$ cat src/rtl/nearest_value_tracker_if.sv
// nearest_value_tracker_if: start/burst handshake and result bus of the nearest-value search
interface nearest_value_tracker_if #(
  parameter int WIDTH = 8,
  parameter int CNT_W = 4
);
  logic             start;
  logic [WIDTH-1:0] reff;
  logic [CNT_W-1:0] count;
  logic             in_valid;
  logic [WIDTH-1:0] in_data;
  logic             in_ready;
  logic             busy;
  logic             done;
  logic [WIDTH-1:0] best;
  logic [WIDTH-1:0] best_dist;
  logic [CNT_W-1:0] best_idx;
  modport master (
    output start, reff, count, in_valid, in_data,
    input  in_ready, busy, done, best, best_dist, best_idx
  );
  modport slave (
    input  start, reff, count, in_valid, in_data,
    output in_ready, busy, done, best, best_dist, best_idx
  );
endinterface

$ cat src/rtl/nearest_value_tracker.sv
// nearest_value_tracker: streams a burst of candidates and keeps the one closest to a reference
module nearest_value_tracker #(
  parameter int WIDTH = 8,
  parameter int CNT_W = 4
) (
  input logic                    clk,
  input logic                    rst_n,
  nearest_value_tracker_if.slave bus
);
  typedef enum logic [1:0] {IDLE, RUN, DONE} state_t;
  state_t           r_state, w_next;
  logic [WIDTH-1:0] r_reff, r_best, r_dist, w_dist;
  logic [CNT_W-1:0] r_count, r_cnt, r_idx;
  logic             w_acc, w_last;
  assign w_dist = (bus.in_data >= r_reff) ? bus.in_data - r_reff : r_reff - bus.in_data;
  assign w_acc  = (r_state == RUN) && bus.in_valid;
  assign w_last = w_acc && (r_cnt == r_count - CNT_W'(1));
  assign bus.best      = r_best;
  assign bus.best_dist = r_dist;
  assign bus.best_idx  = r_idx;
  always_ff @(posedge clk or negedge rst_n)
    if (!rst_n) r_state <= IDLE;
    else        r_state <= w_next;
  always_comb begin
    w_next       = r_state;
    bus.in_ready = 1'b0;
    bus.busy     = 1'b0;
    bus.done     = 1'b0;
    case (r_state)
      IDLE: if (bus.start) w_next = (bus.count != '0) ? RUN : DONE;
      RUN: begin
        bus.in_ready = 1'b1;
        bus.busy     = 1'b1;
        if (w_last) w_next = DONE;
      end
      DONE: begin
        bus.done = 1'b1;
        bus.busy = 1'b1;
        w_next   = IDLE;
      end
      default: w_next = IDLE;
    endcase
  end
  // the first beat seeds the result; later beats replace it only when strictly closer
  always_ff @(posedge clk or negedge rst_n)
    if (!rst_n) begin
      r_reff  <= '0;
      r_count <= '0;
      r_cnt   <= '0;
      r_best  <= '0;
      r_dist  <= '0;
      r_idx   <= '0;
    end else if (r_state == IDLE && bus.start) begin
      r_cnt <= '0;
      if (bus.count != '0) begin
        r_reff  <= bus.reff;
        r_count <= bus.count;
      end else begin
        r_best <= '0;
        r_dist <= '1;
        r_idx  <= '0;
      end
    end else if (w_acc) begin
      r_cnt <= r_cnt + CNT_W'(1);
      if (r_cnt == '0 || w_dist < r_dist) begin
        r_best <= bus.in_data;
        r_dist <= w_dist;
        r_idx  <= r_cnt;
      end
    end
endmodule
$ cat src/flat_wrapper.sv
// flat-port wrapper written by rule: the top's interface ports become plain ports
module nearest_value_tracker_flat 
#(
  parameter int WIDTH = 8,
  parameter int CNT_W = 4
)
  (clk, rst_n, bus_start, bus_reff, bus_count, bus_in_valid, bus_in_data, bus_in_ready, bus_busy, bus_done, bus_best, bus_best_dist, bus_best_idx);
  nearest_value_tracker_if #(.WIDTH(WIDTH), .CNT_W(CNT_W)) bus_i ();
  input logic clk;
  input logic rst_n;
  input wire logic [$bits(bus_i.start)-1:0] bus_start;
  input wire logic [$bits(bus_i.reff)-1:0] bus_reff;
  input wire logic [$bits(bus_i.count)-1:0] bus_count;
  input wire logic [$bits(bus_i.in_valid)-1:0] bus_in_valid;
  input wire logic [$bits(bus_i.in_data)-1:0] bus_in_data;
  output wire logic [$bits(bus_i.in_ready)-1:0] bus_in_ready;
  output wire logic [$bits(bus_i.busy)-1:0] bus_busy;
  output wire logic [$bits(bus_i.done)-1:0] bus_done;
  output wire logic [$bits(bus_i.best)-1:0] bus_best;
  output wire logic [$bits(bus_i.best_dist)-1:0] bus_best_dist;
  output wire logic [$bits(bus_i.best_idx)-1:0] bus_best_idx;
  assign bus_i.start = bus_start;
  assign bus_i.reff = bus_reff;
  assign bus_i.count = bus_count;
  assign bus_i.in_valid = bus_in_valid;
  assign bus_i.in_data = bus_in_data;
  assign bus_in_ready = bus_i.in_ready;
  assign bus_busy = bus_i.busy;
  assign bus_done = bus_i.done;
  assign bus_best = bus_i.best;
  assign bus_best_dist = bus_i.best_dist;
  assign bus_best_idx = bus_i.best_idx;
  nearest_value_tracker #(.WIDTH(WIDTH), .CNT_W(CNT_W)) u_core (.clk(clk), .rst_n(rst_n), .bus(bus_i));
endmodule
$ cat config.mk
export PLATFORM = ihp-sg13g2
export DESIGN_NAME = nearest_value_tracker_flat
export DESIGN_NICKNAME = d
export VERILOG_FILES = /design/src/rtl/nearest_value_tracker_if.sv /design/src/rtl/nearest_value_tracker.sv /design/src/flat_wrapper.sv
export SDC_FILE = /design/constraint.sdc
export NUM_CORES = 1
export LEC_CHECK = 0
export ABC_AREA = 1
export BUFFER_PORTS_ARGS = -buffer_cell sg13g2_buf_4
export CAP_MARGIN = 0
export CORE_MARGIN = 20
export CORE_UTILIZATION = 35
export DETAILED_ROUTE_END_ITERATION = 16
export PLACE_DENSITY = 0.56
export SETUP_SLACK_MARGIN = 0.02
export SLEW_MARGIN = 30
export SYNTH_ARGS = -nofsm -noshare
export SYNTH_HDL_FRONTEND = slang
export SYNTH_SLANG_ARGS = --single-unit
$ cat constraint.sdc
create_clock -name clk -period 2 [get_ports clk]
set_input_delay 0.3 -clock clk [delete_from_list [all_inputs] [get_ports clk]]
set_output_delay 0.3 -clock clk [all_outputs]
set_load 0.005 [all_outputs]
==> results.sh <==
export IMPL_antenna_found_initial=0
export IMPL_required_ns=2.12
export IMPL_r2r_start="u_core.r_reff[2]"
export IMPL_path_cells="inv_2 -> nand2_2 -> inv_2 -> o21ai_1 -> nand2_2 -> nand2_2 -> nand3_1 -> nand2_2 -> nand2_2 -> nand2b_1 -> nand3_1 -> a21oi_1 -> nor2_1 -> nand2_1 -> nand2_2 -> nand2_2 -> nand2_2 -> nand2_2 -> nand2_2 -> nand2_2 -> nand2_2 -> buf_8 -> nand2_2 -> nand2_2"
export IMPL_die_w_um=154
export IMPL_ios=47
export IMPL_synth_nets=353
export IMPL_die_area_um2=23700
export IMPL_grt_usage_pct=5.51
export IMPL_crit_type="reg2reg"
export IMPL_cts_sinks=38
export IMPL_cts_tree="done"
export IMPL_seq_power_share_pct=39.5
export IMPL_routed_wl_metal3_um=4160
export IMPL_ys_seq_area_share_pct=40.9
export IMPL_metal2_length_um=4820
export IMPL_crit_slowest_cell="dfrbpq_2"
export IMPL_drive_above_1_share_pct=34.4
export IMPL_use_metal3_pct=9.31
export IMPL_cp_end_kind="register"
export IMPL_num_antenna_cells=0
export IMPL_die_y_um=154
export IMPL_synth_mux_area_share_pct=3.19
export IMPL_rr_worst_depth=24
export IMPL_cp_start_kind="register"
export IMPL_final_common_cell="nand2_2"
export IMPL_fin_crit_ns=1.91
export IMPL_first_pass_iters=4
export IMPL_placementRows=29
export IMPL_worst_slew_pin_slew_ns=0.240
export IMPL_utilization_pct=46.9
export IMPL_min_path_cells=3
export IMPL_hold_viol=0
export IMPL_ys_seq_elements=38
export IMPL_grt_pass1_vias=2420
export IMPL_setup_viol=0
export IMPL_peakVddDrop_mv=14.8
export IMPL_finalMaxSlewViolations=0
export IMPL_hold_path_class="in2reg"
export IMPL_clkPwrFrac_pct=8.2
export IMPL_synthCells=329
export IMPL_rsz0062_at_grt="true"
export IMPL_yosys_warnings=1
export IMPL_cp_slowest_stage_delay_ns=0.20
export IMPL_timing_slew_headroom_pct=90.4
export IMPL_yosys_cell_types_count=28
export IMPL_outcome="completed"
export IMPL_mostFrequentLayoutCells="67 x nand2_2, 59 x buf_1, 56 x buf_4, 36 x nand3_1, 34 x dfrbpq_1"
export IMPL_wl_per_cell_um=20.5
export IMPL_p_total_mw=4.26
export IMPL_ant_nets=0
export IMPL_gr_total_overflow=0
export IMPL_avgViaCountPerCell=5.23
export IMPL_p_int_mw=2.77
export IMPL_post_dp_hpwl_um=7510
export IMPL_switching_share_pct=34.8
export IMPL_drv_cap=0
export IMPL_drtIter0Drc=133
export IMPL_syn_area_um2=4560
export IMPL_numCtsBuffers=9
export IMPL_crit_path_frequent_cell="nand2_2"
export IMPL_nets=466
export IMPL_r2r_setup_slack_ns=0.09
export IMPL_core_area_um2=12500
export IMPL_nFillCells=780
export IMPL_avgSynthCellArea_um2=13.8
export IMPL_ctsHoldBuffers=0
export IMPL_fin_skew_ns=0.00638
export IMPL_clock_latency_ns=0.23
export IMPL_power_density_nw_per_um2=728
export IMPL_metal4_usage_pct=0
export IMPL_synth_comb_area_leader="simple AND/OR/NAND/NOR gates"
export IMPL_syn2layout_area_growth_pct=28.3
export IMPL_synth_simple_gate_area_share_pct=38.6
export IMPL_tap_cells=0
export IMPL_min_from="bus_reff[1]"
export IMPL_post_route_drc_count=0
export IMPL_synth_xor_area_share_pct=2.87
export IMPL_synthTopCellsByArea="dfrbpq_1 41%, nand2_2 14%, nand3_1 7.2%"
export IMPL_gp_congestion=0.516
export IMPL_wirelength_um=9050
export IMPL_grt_use_metal2_pct=13.2
export IMPL_crit_arrival_ns=2.03
export IMPL_synth_compound_area_share_pct=6.57
export IMPL_r2r_end="u_core.bus.best[4]"
export IMPL_wl_metal4_um=66
export IMPL_path_clk_slew_ns=0.04
export IMPL_grt_most_used_layer="Metal2"
export IMPL_grt_max_degree=9
export IMPL_grt_pass1_wl_um=14700
export IMPL_drv_fanout=0
export IMPL_initial_utilization_pct=36.5
export IMPL_holdPathEnd="u_core.r_reff[1]"
export IMPL_yosysTopAreaCellShare_pct=40.9
export IMPL_comb_power_share_pct=52.3
export IMPL_p_sw_mw=1.48
export IMPL_htreeDepth=3
export IMPL_dr_total_vias=2312
export IMPL_timing_final_crit_share_pct=95.4
export IMPL_path_max_fanout=8
export IMPL_synth_largest_area_cell="dfrbpq_1"
export IMPL_port_buffers=46
export IMPL_clockRootBuffer="buf_4"
export IMPL_max_clock_path_buffers=2
export IMPL_critPathLaunch="u_core.r_reff[2]"
export IMPL_max_freq_mhz=524
export IMPL_power_leakage_nw=447
through the flow:
step	hold slack (ns)	cells	setup WS (ns)	setup TNS, ns	area, um2
2_1_floorplan	0.276	329	0.161	0	4560
3_3_place_gp	0.282	425	-0.0664	-1.02	5540
3_5_place_dp	0.283	425	-0.129	-2.29	5540
4_1_cts	0.228	437	0.00930	0	5690
5_1_grt	0.218	442	-0.0945	-1.59	5850
6_report	0.241	442	0.0917	0	5850
power by group through the flow:
stage | logic, mW | clock network (mW) | registers (mW)
floorplan | 1.44 | 0 | 1.65
CTS | 2.08 | 0.367 | 1.68
finish | 2.23 | 0.350 | 1.68
global route | 2.49 | 0.397 | 1.72
detailed placement | 2.06 | 0 | 1.69
global placement | 2.03 | 0 | 1.69
cells in the mapped netlist:
master	count
xor2_1	1
nor2b_1	2
nor2_2	4
nor3_1	6
a221oi_1	1
nand2_1	36
buf_4	2
inv_1	33
buf_8	3
a21o_1	2
nor2_1	35
buf_1	5
nand3b_1	1
a21oi_2	1
nor4_1	1
o21ai_1	14
nand2b_1	10
dfrbpq_1	38
a21oi_1	13
nand4_1	1
inv_2	5
and2_1	3
inv_4	1
nand2b_2	1
nand2_2	58
xnor2_1	8
mux2_1	8
nand3_1	36
worst max-delay path by stage:
stage / depth (start not counted) / end
6_report: 24 / u_core.bus.best[4]
5_1_grt: 25 / u_core.bus.best[3]
4_1_cts: 23 / u_core.bus.best[4]
3_5_place_dp: 25 / u_core.bus.best[4]
3_3_place_gp: 21 / u_core.bus.best_idx[1]
2_1_floorplan: 23 / u_core.bus.best_dist[4]
area by class of cell:
type	count	area [um2]	share of cell area (%)
Sequential cell	38	1870	32.0
Inverter	39	232	3.97
Clock inverter	2	10.9	0.186
Clock buffer	9	131	2.23
Timing Repair Buffer	112	1220	20.9
Multi-Input combinational cell	242	2380	40.7
logic make-up (layout without fill, tap and decap cells):
kind of cell	count (synthesis)	in the layout
buffers and inverters	49	162
flip-flops	38	38
AO/OA/AOI/OAI	31	31
multiplexers	8	8
XOR/XNOR	9	9
AND/OR/NAND/NOR	194	194
registers in the layout, indices dropped and copies added (netlist names):
| name | flops |
|---|---|
| u_core.r_cnt | 4 |
| u_core.r_reff | 8 |
| u_core.r_state | 2 |
| u_core.bus.best | 8 |
| u_core.bus.best_dist | 8 |
| u_core.bus.best_idx | 4 |
| u_core.r_count | 4 |
worst max-delay path, delay by kind of cell (launching register included):
| family | cells | cell delay [ns] |
|---|---|---|
| flip-flops | 1 | 0.20 |
| buffers and inverters | 3 | 0.19 |
| AND/OR/NAND/NOR | 19 | 1.19 |
| AO/OA/AOI/OAI | 2 | 0.22 |
layer usage:
layer   vias to the layer above  part of all wire (%)
Metal5                        -                     0
Metal2                      996                    53
Metal1                     1300                     -
Metal3                       16                    46
Metal4                        0                  0.73
timing repair:
action | 4_1_cts | 5_1_grt
setup buffers | 1 | 5
resized for setup | 1 | 27
setup endpoints to repair | 10 | 20
pin swaps | 2 | 15
Power figures use the tool's default switching activity.
